The PDK used here is IHP SG13G2 with a modified .lib file: the timing, capacitance and power values were changed, while the .lef, .gds and wire RC files are unchanged. All results below are for the modified .lib, and differ from what the original PDK gives.

--- config.mk ---
export PLATFORM = ihp-sg13g2
export DESIGN_NAME = wallace_csa_pipe
export DESIGN_NICKNAME = d
export VERILOG_FILES = /design/src/rtl/wallace_csa_pipe.sv
export SDC_FILE = /design/constraint.sdc
export NUM_CORES = 2
export LEC_CHECK = 0
export BUFFER_PORTS_ARGS = -buffer_cell sg13g2_buf_4
export CAP_MARGIN = 20
export CORE_MARGIN = 17
export CORE_UTILIZATION = 68
export DETAILED_ROUTE_END_ITERATION = 16
export LIB_FILES = /design/modified/sg13g2_stdcell_typ_1p20V_25C.lib
export PLACE_DENSITY = 0.95
export SYNTH_ARGS = -nofsm -noshare
export SYNTH_HDL_FRONTEND = slang
export SYNTH_SLANG_ARGS = --single-unit
--- constraint.sdc ---
create_clock -name clk -period 5.2 [get_ports clk]
set_clock_uncertainty 0.1 [all_clocks]
set_input_delay 0.52 -clock clk [delete_from_list [all_inputs] [get_ports clk]]
set_output_delay 0.52 -clock clk [all_outputs]
set_load 0.01 [all_outputs]
--- src/rtl/wallace_csa_pipe.sv ---
// wallace_csa_pipe: three-stage Wallace-tree carry-save reducer of a*b into sum/carry rows.
// Requires WIDTH >= 4 so that each of the two reduction stages gets at least one CSA level.
module wallace_csa_pipe #(
   parameter int WIDTH = 32,
   parameter int TAG_W = 4
) (
   input  logic               clk,
   input  logic               rst,
   input  logic               in_valid,
   output logic               in_ready,
   input  logic [WIDTH-1:0]   op_a,
   input  logic [WIDTH-1:0]   op_b,
   input  logic [TAG_W-1:0]   in_tag,
   output logic               out_valid,
   input  logic               out_ready,
   output logic [2*WIDTH-1:0] sum_row,
   output logic [2*WIDTH-1:0] carry_row,
   output logic [TAG_W-1:0]   out_tag
);
   localparam int W2 = 2 * WIDTH;

   function automatic int rows_at(input int l);
      int n;
      n = WIDTH;
      for (int i = 0; i < l; i++) n = n - n / 3;
      return n;
   endfunction

   function automatic int num_levels();
      int n;
      int l;
      n = WIDTH;
      l = 0;
      while (n > 2) begin
         n = n - n / 3;
         l++;
      end
      return l;
   endfunction

   localparam int LV = num_levels();
   localparam int L1 = LV / 2;
   localparam int C2 = rows_at(L1);

   logic [W2-1:0]    p1   [WIDTH];
   logic [W2-1:0]    p2   [C2];
   logic [W2-1:0]    lin  [LV][WIDTH];
   logic [W2-1:0]    lout [LV][WIDTH];
   logic [TAG_W-1:0] t1, t2;
   logic             v1, v2, v3, ld1, ld2, ld3;

   assign ld3       = v2 & (!v3 | out_ready);
   assign ld2       = v1 & (!v2 | ld3);
   assign in_ready  = !v1 | ld2;
   assign ld1       = in_valid & in_ready;
   assign out_valid = v3;

   // Level l reads S1 rows, S2 rows at the stage split, otherwise the previous level.
   for (genvar l = 0; l < LV; l++) begin : lvl
      localparam int N = rows_at(l);
      localparam int G = N / 3;
      for (genvar k = 0; k < WIDTH; k++) begin : row
         if (l == 0) begin : src_s1
            assign lin[l][k] = p1[k];
         end else if (l == L1) begin : src_s2
            if (k < C2) begin : used
               assign lin[l][k] = p2[k];
            end else begin : unused
               assign lin[l][k] = '0;
            end
         end else begin : src_prev
            assign lin[l][k] = lout[l-1][k];
         end
         if (k < G) begin : csa_s
            assign lout[l][k] = lin[l][3*k] ^ lin[l][3*k+1] ^ lin[l][3*k+2];
         end else if (k < 2 * G) begin : csa_c
            assign lout[l][k] = ((lin[l][3*(k-G)] & lin[l][3*(k-G)+1])
                               | (lin[l][3*(k-G)] & lin[l][3*(k-G)+2])
                               | (lin[l][3*(k-G)+1] & lin[l][3*(k-G)+2])) << 1;
         end else if (k < N - G) begin : pass
            assign lout[l][k] = lin[l][k+G];
         end else begin : empty
            assign lout[l][k] = '0;
         end
      end
   end

   always_ff @(posedge clk) begin
      if (ld1) begin
         for (int i = 0; i < WIDTH; i++) p1[i] <= W2'(op_a & {WIDTH{op_b[i]}}) << i;
         t1 <= in_tag;
      end
      if (ld2) begin
         for (int i = 0; i < C2; i++) p2[i] <= lout[L1-1][i];
         t2 <= t1;
      end
   end

   always_ff @(posedge clk or posedge rst) begin
      if (rst) begin
         v1        <= 1'b0;
         v2        <= 1'b0;
         v3        <= 1'b0;
         sum_row   <= '0;
         carry_row <= '0;
         out_tag   <= '0;
      end else begin
         v1 <= ld1 | (v1 & !ld2);
         v2 <= ld2 | (v2 & !ld3);
         v3 <= ld3 | (v3 & !out_ready);
         if (ld3) begin
            sum_row   <= lout[LV-1][0];
            carry_row <= lout[LV-1][1];
            out_tag   <= t2;
         end
      end
   end
endmodule
--- ihp-sg13g2_excerpts/config.mk ---
# From ihp-sg13g2/config.mk (excerpt)
# A value set with ?= is a default, which the design's own settings replace.
export DONT_USE_CELLS += \
sg13g2_lgcp_1 \
sg13g2_sighold \
sg13g2_slgcp_1 \
sg13g2_dfrbp_2
export CORE_MARGIN ?= 17.5
export PLACE_DENSITY ?= 0.65
export MIN_ROUTING_LAYER    ?= Metal2
export MAX_ROUTING_LAYER    ?= Metal5
--- ihp-sg13g2_excerpts/tech.lef ---
# From ihp-sg13g2/lef/sg13g2_tech.lef (excerpt)
LAYER Metal2
  TYPE ROUTING ;
  DIRECTION VERTICAL ;
  PITCH 0.48 ;
  WIDTH 0.20 ;
END Metal2
LAYER Metal3
  TYPE ROUTING ;
  DIRECTION HORIZONTAL ;
  PITCH 0.42 ;
  WIDTH 0.20 ;
END Metal3
LAYER Metal4
  TYPE ROUTING ;
  DIRECTION VERTICAL ;
  PITCH 0.48 ;
  WIDTH 0.20 ;
END Metal4
LAYER Metal5
  TYPE ROUTING ;
  DIRECTION HORIZONTAL ;
  PITCH 0.42 ;
  WIDTH 0.20 ;
END Metal5
# From ihp-sg13g2/lef/sg13g2_stdcell.lef (excerpt)
SITE CoreSite
  CLASS CORE ;
  SIZE 0.48 BY 3.78 ;
END CoreSite
--- ihp-sg13g2_excerpts/setRC.tcl ---
# From ihp-sg13g2/setRC.tcl (excerpt)
# kohm/um and pF/um, for estimates until the routed wires are extracted.
set_layer_rc -layer Metal2 -resistance 2.53519E-03 -capacitance 1.69121E-04
set_layer_rc -layer Metal3 -resistance 1.54329E-03 -capacitance 1.82832E-04
set_layer_rc -layer Metal4 -resistance 6.31424E-04 -capacitance 1.66454E-04
set_layer_rc -layer Metal5 -resistance 6.84051E-04 -capacitance 8.57431E-05
set_wire_rc -signal -resistance 2.07259E-03 -capacitance 1.73072E-04
set_wire_rc -clock -resistance 2.48603E-03 -capacitance 1.44812E-04
--- ihp-sg13g2_excerpts/modified/cells.lib ---
/* Modified .lib (not the original IHP SG13G2 values) */
/* An excerpt, not the whole library; the values are the modified ones that the flow read. Cells:
   for some kinds of gate, the type with the most instances after synthesis. It also covers part of
   the worst setup path after layout. Delay tables are given for some arcs of that path, cut to the
   rows and columns near its slews and loads. Where several tables fit an arc's edges, the slowest
   sets its delay; tables that set no delay on this path are left out. Further tables are examples,
   with their first few index points only. Everything else is left out. */
/* /design/modified/sg13g2_stdcell_typ_1p20V_25C.lib (modified) */
library (sg13g2_stdcell_typ_1p20V_25C) {
  delay_model : table_lookup;
  capacitive_load_unit (1,pf);
  leakage_power_unit : "1pW";
  time_unit : "1ns";
  voltage_unit : "1V";
  nom_voltage : 1.2;
  power_lut_template (POWER_7x7ds1) {
    variable_1 : input_transition_time;
    variable_2 : total_output_net_capacitance;
  }
  lu_table_template (TIMING_DELAY_7x7ds1) {
    variable_1 : input_net_transition;
    variable_2 : total_output_net_capacitance;
  }
  power_lut_template (passive_POWER_7x1ds1) {
    variable_1 : input_transition_time;
  }
  cell (sg13g2_a21oi_1) {
    area : 9.072;
    cell_leakage_power : 233.533;
    pin (Y) {
      direction : "output";
      function : "!((A1*A2)+B1)";
      timing () {
        related_pin : "A1";
        timing_sense : negative_unate;
        timing_type : combinational;
        cell_rise (TIMING_DELAY_7x7ds1) {
          index_1 ("0.0186, 0.0966, 0.174");
          index_2 ("0.001, 0.0234");
          values ( \
            "0.0520703, 0.19836", \
            "0.0806391, 0.23439", \
            "0.0962776, 0.264682" \
          );
        }
      }
    }
    pin (A1) {
      direction : "input";
      capacitance : 0.00262211;
    }
    pin (A2) {
      direction : "input";
      capacitance : 0.00265306;
    }
    pin (B1) {
      direction : "input";
      capacitance : 0.00250411;
    }
  }
  cell (sg13g2_and2_1) {
    area : 9.072;
    cell_leakage_power : 166.508;
    pin (X) {
      direction : "output";
      function : "(A*B)";
      timing () {
        related_pin : "A";
        timing_sense : positive_unate;
        timing_type : combinational;
        cell_rise (TIMING_DELAY_7x7ds1) {
          index_1 ("0.0186, 0.0966, 0.174");
          index_2 ("0.001, 0.0234");
          values ( \
            "0.0470712, 0.0959082", \
            "0.0699259, 0.119454", \
            "0.0849238, 0.135038" \
          );
        }
      }
    }
    pin (A) {
      direction : "input";
      capacitance : 0.00233916;
    }
    pin (B) {
      direction : "input";
      capacitance : 0.00233323;
    }
  }
  cell (sg13g2_buf_1) {
    area : 7.2576;
    cell_leakage_power : 147.825;
    pin (X) {
      direction : "output";
      function : "A";
      timing () {
        related_pin : "A";
        timing_sense : positive_unate;
        timing_type : combinational;
        cell_rise (TIMING_DELAY_7x7ds1) {
          index_1 ("0.0966, 0.174, 0.3294");
          index_2 ("0.0234, 0.039, 0.0648");
          values ( \
            "0.146243, 0.189017, 0.259396", \
            "0.167363, 0.210056, 0.280553", \
            "0.19865, 0.241262, 0.311441" \
          );
        }
      }
    }
    pin (A) {
      direction : "input";
      capacitance : 0.00194652;
    }
  }
  cell (sg13g2_dfrbpq_1) {
    area : 48.9888;
    cell_leakage_power : 617.724;
    pin (Q) {
      direction : "output";
      function : "IQ";
      timing () {
        related_pin : "CLK";
        timing_sense : non_unate;
        timing_type : rising_edge;
        cell_rise (TIMING_DELAY_7x7ds1) {
          index_1 ("0.0186, 0.0966, 0.174");
          index_2 ("0.001, 0.0234, 0.039");
          values ( \
            "0.129739, 0.183891, 0.219844", \
            "0.160923, 0.215553, 0.251601", \
            "0.182228, 0.236757, 0.272797" \
          );
        }
      }
    }
    pin (CLK) {
      direction : "input";
      capacitance : 0.00213265;
      internal_power () {
        rise_power (passive_POWER_7x1ds1) {
          index_1 ("0.0186, 0.0966, 0.174");
          values ( \
            "0.0162388, 0.0156709, 0.0157097" \
          );
        }
      }
    }
    pin (D) {
      direction : "input";
      capacitance : 0.00109311;
    }
    pin (RESET_B) {
      direction : "input";
      capacitance : 0.00391673;
    }
    ff (IQ,IQN) {
      clear : "RESET_B'";
      clocked_on : "CLK";
      next_state : "D";
    }
  }
  cell (sg13g2_inv_1) {
    area : 5.4432;
    cell_leakage_power : 138.607;
    pin (Y) {
      direction : "output";
      function : "!(A)";
      timing () {
        related_pin : "A";
        timing_sense : negative_unate;
        timing_type : combinational;
        cell_rise (TIMING_DELAY_7x7ds1) {
          index_1 ("0.0186, 0.0966, 0.174");
          index_2 ("0.001, 0.0234, 0.039");
          values ( \
            "0.0224155, 0.0925376, 0.139669", \
            "0.0434184, 0.138843, 0.187853", \
            "0.0539106, 0.175523, 0.230248" \
          );
        }
      }
    }
    pin (A) {
      direction : "input";
      capacitance : 0.0025807;
    }
  }
  cell (sg13g2_mux2_1) {
    area : 18.144;
    cell_leakage_power : 263.583;
    pin (X) {
      direction : "output";
      function : "(!S*A0)+(S*A1)";
      timing () {
        related_pin : "A0";
        timing_sense : positive_unate;
        timing_type : combinational;
        cell_rise (TIMING_DELAY_7x7ds1) {
          index_1 ("0.0186, 0.0966");
          index_2 ("0.001, 0.0234");
          values ( \
            "0.0692086, 0.131073", \
            "0.100319, 0.162475" \
          );
        }
      }
    }
    pin (A0) {
      direction : "input";
      capacitance : 0.00236347;
    }
    pin (A1) {
      direction : "input";
      capacitance : 0.00245192;
    }
    pin (S) {
      direction : "input";
      capacitance : 0.00429276;
    }
  }
  cell (sg13g2_nand2_1) {
    area : 7.2576;
    cell_leakage_power : 135.68;
    pin (Y) {
      direction : "output";
      function : "!(A*B)";
      timing () {
        related_pin : "B";
        timing_sense : negative_unate;
        timing_type : combinational;
        cell_fall (TIMING_DELAY_7x7ds1) {
          index_1 ("0.0966, 0.174");
          index_2 ("0.001, 0.0234");
          values ( \
            "0.053128, 0.146903", \
            "0.0658344, 0.17476" \
          );
        }
      }
      internal_power () {
        related_pin : "B";
        rise_power (POWER_7x7ds1) {
          index_1 ("0.0186, 0.0966, 0.174");
          index_2 ("0.001, 0.0234");
          values ( \
            "0.00247441, 0.00266157", \
            "0.0022809, 0.00248889", \
            "0.00242848, 0.00241066" \
          );
        }
      }
    }
    pin (A) {
      direction : "input";
      capacitance : 0.00210673;
    }
    pin (B) {
      direction : "input";
      capacitance : 0.00217403;
    }
  }
  cell (sg13g2_nor2_1) {
    area : 7.2576;
    cell_leakage_power : 156.725;
    pin (Y) {
      direction : "output";
      function : "!(A+B)";
    }
    pin (A) {
      direction : "input";
      capacitance : 0.0022197;
    }
    pin (B) {
      direction : "input";
      capacitance : 0.00213091;
    }
  }
  cell (sg13g2_nor2b_1) {
    area : 9.072;
    pin (Y) {
      direction : "output";
      function : "!(A+!B_N)";
      timing () {
        related_pin : "B_N";
        timing_sense : positive_unate;
        timing_type : combinational;
        cell_rise (TIMING_DELAY_7x7ds1) {
          index_1 ("0.0186, 0.0966");
          index_2 ("0.001, 0.0234");
          values ( \
            "0.0668583, 0.188975", \
            "0.098049, 0.220396" \
          );
        }
      }
    }
    pin (A) {
      direction : "input";
      capacitance : 0.00213414;
    }
    pin (B_N) {
      direction : "input";
      capacitance : 0.00165413;
    }
  }
  cell (sg13g2_o21ai_1) {
    area : 9.072;
    cell_leakage_power : 222.886;
    pin (Y) {
      direction : "output";
      function : "!((A1+A2)*B1)";
      timing () {
        related_pin : "B1";
        timing_sense : negative_unate;
        timing_type : combinational;
        when : "(!A1 * A2)";
        cell_rise (TIMING_DELAY_7x7ds1) {
          index_1 ("0.0186, 0.0966");
          index_2 ("0.001, 0.0234");
          values ( \
            "0.0343368, 0.136061", \
            "0.0654895, 0.192905" \
          );
        }
      }
    }
    pin (A1) {
      direction : "input";
      capacitance : 0.00259609;
    }
    pin (A2) {
      direction : "input";
      capacitance : 0.00257226;
    }
    pin (B1) {
      direction : "input";
      capacitance : 0.00247142;
    }
  }
  cell (sg13g2_or2_1) {
    area : 9.072;
    cell_leakage_power : 170.045;
    pin (X) {
      direction : "output";
      function : "(A+B)";
      timing () {
        related_pin : "A";
        timing_sense : positive_unate;
        timing_type : combinational;
        cell_rise (TIMING_DELAY_7x7ds1) {
          index_1 ("0.0186, 0.0966");
          index_2 ("0.001, 0.0234");
          values ( \
            "0.057494, 0.124788", \
            "0.095401, 0.163229" \
          );
        }
      }
    }
    pin (A) {
      direction : "input";
      capacitance : 0.00182687;
    }
    pin (B) {
      direction : "input";
      capacitance : 0.00169987;
    }
  }
  cell (sg13g2_tiehi) {
    area : 7.2576;
    cell_leakage_power : 67.3567;
    pin (L_HI) {
      direction : "output";
      function : "1";
    }
  }
  cell (sg13g2_xnor2_1) {
    area : 14.5152;
    cell_leakage_power : 375.9;
    pin (Y) {
      direction : "output";
      function : "!(A^B)";
      timing () {
        related_pin : "A";
        timing_sense : non_unate;
        timing_type : combinational;
        cell_rise (TIMING_DELAY_7x7ds1) {
          index_1 ("0.0186, 0.0966");
          index_2 ("0.001, 0.0234, 0.039");
          values ( \
            "0.0674512, 0.231155, 0.34267", \
            "0.101603, 0.271043, 0.38301" \
          );
        }
      }
      internal_power () {
        related_pin : "B";
        rise_power (POWER_7x7ds1) {
          index_1 ("0.0186, 0.0966, 0.174");
          index_2 ("0.001, 0.0234");
          values ( \
            "0.0100229, 0.00998122", \
            "0.00959801, 0.00979665", \
            "0.00960504, 0.00981422" \
          );
        }
      }
    }
    pin (A) {
      direction : "input";
      capacitance : 0.00556557;
    }
    pin (B) {
      direction : "input";
      capacitance : 0.00503743;
    }
  }
}
(results with the modified .lib)
# --- Yosys cells after proc, flatten, opt, wreduce, memory -nomap -nowiden ---
# Memory sizes are Yosys's and may differ from the RTL's.
# Index checks and enable logic that the tools add are counted.
word_totals:
  regBits: 142
  mem_bits_rw: 2464
  inputBits: 72
  output_inout_bits: 134
  wordCells: 274
  memories: 2
classes:
  n_mux: 4
  n_bitwise: 254
  n_reduce_logical: 6
mem_list:
  columns: ["name", "words", "width", "read_ports", "rd_clocked_by_memory_dff", "wr", "line_no", "rtl"]
  rows:
  - ["p1", 32, 63, 32, 0, 32, "45", "logic [W2-1:0] p1 [WIDTH];"]
  - ["p2", 7, 64, 7, 0, 7, "46", "logic [W2-1:0] p2 [C2];"]
op_table:
  columns: ["op", "n"]
  rows:
  - ["$and 63x63->63", 90]
  - ["$xor 64x64->64", 60]
  - ["$or 63x63->63", 60]
  - ["$and 32x32->32", 32]
  - ["$and 1x1->1", 6]
  - ["$logic_not 1->1", 6]
  - ["$or 1x1->1", 6]
  - ["$mux 1", 4]

# --- Longest topological paths before layout ---
# An unclocked memory read counts as a cell.
depth:
  word_depth: 13
  mapped_depth: 13
  mapped_depth_nobuf: 9

# --- Worst setup path before layout ---
# Ideal clock, no wire load.
synth_timing:
  path_kind: "flip-flop to flip-flop"
  start: "memory p1[0][525] (netlist name)"
  end: "memory p2[0][21] (netlist name)"
  arrival_ns: 1.569
  required_ns: 4.997
  path_slack_ns: 3.429
  path_stages_with_launch: 11
  path_buffers: 1
  path_cell_list: "dfrbpq_1 > buf_16 > xnor2_1 > xnor2_1 > xor2_1 > xnor2_1 > xnor2_1 > xnor2_1 > xnor2_1 > xor2_1 > o21ai_1"
synth_lines:
  columns: ["item", "line_no"]
  rows:
  - ["start: declaration", "45"]
  - ["end: declaration", "46"]

# --- The excerpt's cells in the synthesized netlist ---
synth_cells_by_type:
  columns: ["lib_cell", "n", "total_area_um2"]
  rows:
  - ["nand2_1", 2850, 20684.2]
  - ["o21ai_1", 1892, 17164.2]
  - ["buf_1", 1736, 12599.2]
  - ["xnor2_1", 1634, 23717.8]
  - ["dfrbpq_1", 1499, 73434.2]
  - ["nor2_1", 950, 6894.7]
  - ["a21oi_1", 560, 5080.3]
  - ["inv_1", 95, 517.1]
  - ["and2_1", 91, 825.6]
  - ["mux2_1", 60, 1088.6]
  - ["nor2b_1", 55, 499.0]
  - ["or2_1", 48, 435.5]
  - ["tiehi", 1, 7.3]
  - ["other types (19)", 1253, 15242.9]
  - ["all cells", 12724, 178190.6]

# --- Cell delays on the worst setup path of the routed design ---
# Extracted parasitics: loads include the wires, and delays are computed at the effective capacitance, not at the whole load.
layout_path_start:
  path_kind: "flip-flop to flip-flop"
  launch_clk_at_ns: 0.3985
layout_path_arcs:
  columns: ["lib_cell", "pins", "edges", "wire_delay_in_ns", "input_transition_ns", "fanout", "load_pF", "cell_delay_ns"]
  rows:
  - ["dfrbpq_1", "CLK->Q", "rise->rise", 0.0000, 0.0215, 3, 0.0126, 0.1589]
  - ["nor2b_1", "B_N->Y", "rise->rise", 0.0001, 0.0498, 2, 0.0106, 0.1314]
  - ["nand3_1", "C->Y", "rise->fall", 0.0001, 0.0947, 3, 0.0137, 0.1441]
  - ["nand2_1", "B->Y", "fall->rise", 0.0001, 0.1209, 8, 0.0716, 0.2496]
  - ["buf_2", "A->X", "rise->rise", 0.0028, 0.2665, 8, 0.0860, 0.2599]
  - ["buf_1", "A->X", "rise->rise", 0.0054, 0.1785, 8, 0.0397, 0.2127]
  - ["buf_1", "A->X", "rise->rise", 0.0005, 0.1641, 8, 0.0338, 0.1929]
  - ["buf_1", "A->X", "rise->rise", 0.0005, 0.1409, 6, 0.0319, 0.1812]
  - ["buf_1", "A->X", "rise->rise", 0.0007, 0.1334, 8, 0.0351, 0.1881]
  - ["buf_1", "A->X", "rise->rise", 0.0005, 0.1458, 8, 0.0424, 0.2109]
  - ["buf_1", "A->X", "rise->rise", 0.0013, 0.1746, 7, 0.0303, 0.1862]
  - ["buf_1", "A->X", "rise->rise", 0.0004, 0.1274, 6, 0.0316, 0.1767]
  - ["nand2_1", "B->Y", "rise->fall", 0.0006, 0.1320, 1, 0.0114, 0.1055]
  - ["o21ai_1", "B1->Y", "fall->rise", 0.0002, 0.0767, 1, 0.0045, 0.0766]
layout_capture:
  arrival_ns: 2.8865
  required_ns: 5.3882
  path_slack_ns: 2.5017

(results with the modified .lib)
==> results.tsv <==
metric	value	unit
finish.utilization	74.7	%
rsz0062_at_grt	no	
cp-startpoint	out_valid	
io_pins	206	
vias	94500	
setup_viol	0	
fin_cells	13500	
synth_top_cell_area_share	41.2	%
netlist_area	178000	µm²
crit_type	reg2reg	
cts_buffer_depth	4	
yosys_warnings	1	
maxCapViolations	0	
ys_ff_latch	1499	
synthSimpleGateAreaFrac	18.9	%
ant_nets	0	
p_leak	7440	nW
grt_pass1_wl	663000	µm
wl_per_cell	33.1	µm
route.detailed.drc	0	
synthTopCellsByCount	nand2_1, o21ai_1, buf_1, xnor2_1, dfrbpq_1	
antenna_found_initial	0	
dp.cells	13200	
tightestPinTransition	0.723	ns
clk_pin_slew_worst_paths	0.02	ns
required	5.39	ns
grt_max_degree	17	
drtIter0Drc	11000	
min-delay-start	sum_row[9]	
reg2regPathDepth	13	
power_density	308	nW/µm²
place.gp.congestion	0.493	
port_buffers	199	
period_needed	2.70	ns
metal2Wirelength	197000	µm
via_per_inst	7.02	
die_h	546	µm
dr_wl_metal3	183000	µm
holdBufCountCts	0	
fill_cells	9428	
die_x	546	µm
synth-compound-area-share	14.8	%
grt-ovfl-total	0	
peakVddDrop	11.0	mV
violations	fanout limit	
arrival	2.89	ns
cts_tree	done	
status	finished, violations left	
avgSynthCellArea	14.0	µm²
path_depth	13	
route.metal4.wl	61200	µm
track_usage	18.5	%
synth_cells	12700	
synth.area.top_cells	dfrbpq_1, xnor2_1, nand2_1, o21ai_1, buf_1	
ff_latch_area	73400	µm²
netlist-cell-type-count	32	
num_antenna_cells	0	
fin_crit_sh	51.9	%
whs_path_depth	2	
timing.setup.tns	0	ns
core_area	259000	µm²
fmax	0.371	GHz
num_rows	134	
clk_latency	0.42	ns
grt_pass1_vias	86900	
yosysTopAreaCell	dfrbpq_1	
root_buffer	buf_16	
multi_input_area	89700	µm²
postCtsSetupBuffers	0	
die_area	298000	µm²
initial_core_util	68.8	%
crit_family	buffers and inverters	
cpMostUsedCell	buf_1	
htree_levels	5	
firstDrtPassIters	5	
drive_gt1_share	3.30	%
cts-buffers-inserted	237	
hpwl	294000	µm
synth-xor-area-share	16.0	%
finalHoldViolCount	0	
synth_ff_type	dfrbpq_1	
slew_violations	0	
start_kind	flop	
worstHoldPathType	reg2reg	
nets	13500	
crit_slowest_cell	buf_2	
clkSinkCount	1499	
path_cells	nor2b_1, nand3_1, nand2_1, buf_2, buf_1, buf_1, buf_1, buf_1, buf_1, buf_1, buf_1, nand2_1, o21ai_1	
syn_to_final_growth	8.53	%
max_slew_margin	71.2	%
synth.most_common_cell	nand2_1	
yosysSeqAreaShare	41.2	%
critPathMaxFanout	8	
critical-path-max-stage-delay	0.26	ns
drv_fanout	1	
whs	0.142	ns
synth_comb_area_leader	simple AND/OR/NAND/NOR gates	
muxShareOfSynthArea	0.611	%
drt_wl_total	445000	µm
path_buf_inv	8	
cts.repair.resized	0	
endpoint_kind	flop	
worstReg2RegStart	out_valid	
taps	0	
-- state kept, by name, indices dropped and copies added (netlist names) --
name / count
sum_row: 64
out_tag: 4
out_valid: 1
p2: 338
carry_row: 58
t1: 4
p1: 1024
v1: 1
t2: 4
v2: 1
-- worst register-to-register path, stage by stage, from the launching register on --
cell and delay (ns):
dfrbpq_1 0.16, nor2b_1 0.13, nand3_1 0.14, nand2_1 0.25
buf_2 0.26, buf_1 0.22, buf_1 0.19, buf_1 0.18
buf_1 0.19, buf_1 0.21, buf_1 0.19, buf_1 0.18
nand2_1 0.11, o21ai_1 0.08
-- per-stage QoR --
stage          setup WS (ns)  power [mW]  area, µm²
2_1_floorplan           2.60        44.2     188000
3_3_place_gp            2.54        46.9     182000
3_5_place_dp            2.36        48.2     182000
4_1_cts                 2.61        58.8     193000
5_1_grt                 2.37        61.5     193000
6_report                2.50        59.6     193000
-- cell usage in the layout (no fill, tap or decap) --
master / instances
a221oi_1: 38
nand4_1: 43
nor2_1: 950
and3_1: 3
nand3b_1: 22
nor2b_1: 55
or3_1: 40
buf_1: 814
dfrbpq_1: 1499
and4_1: 1
or2_1: 48
nand2_1: 2850
tiehi: 1370
a21o_1: 198
inv_1: 95
xnor2_1: 1634
a22oi_1: 92
mux2_1: 60
tielo: 6
inv_4: 1
o21ai_1: 1892
buf_4: 199
nor3_1: 106
nand3_1: 74
buf_16: 241
or4_1: 20
nor4_1: 23
xor2_1: 334
a21oi_1: 560
and2_1: 91
buf_2: 3
nand2b_1: 99
-- cell type report --
cell class	count	share of cell area, %
Multi-Input combinational cell	9233	46.4
Sequential cell	1499	38.0
Clock buffer	241	5.65
Tie cell	1376	5.16
Timing Repair Buffer	1016	4.56
Inverter	95	0.267
Clock inverter	1	0.00563
-- per-layer routing --
metal	part of all wire (%)	track usage, %	up-vias
Metal1	-	-	41600
Metal2	44	45.2	43700
Metal3	41	27.5	8822
Metal4	14	3.13	379
Metal5	0.99	0.307	-
-- cell families (layout without fill, tap and decap cells) --
family,after synthesis,after routing
buffers and inverters,1990,1353
other,2,1376
muxes,60,60
xor gates and xnor gates,1968,1968
DFF,1499,1499
and+or+nand+nor,4425,4425
AOI/OAI and AO/OA,2780,2780
-- final timing paths --
kind	slack, ns	endpoint
hold / removal	0.14	sum_row[9]
setup / recovery	2.50	p1[1][163]
max in group asynchronous	3.60	carry_row[26]
min in group asynchronous	0.36	sum_row[55]
setup reg to reg	2.50	p1[1][163]
hold reg to reg	0.14	sum_row[9]
-- where the power goes --
part	total, mW	internal, mW	switching (mW)
clock network	9.85	6.54	3.31
logic	21.1	9.69	11.4
registers	28.7	27.3	1.36
No activity file was read; power rests on OpenSTA's default activity.
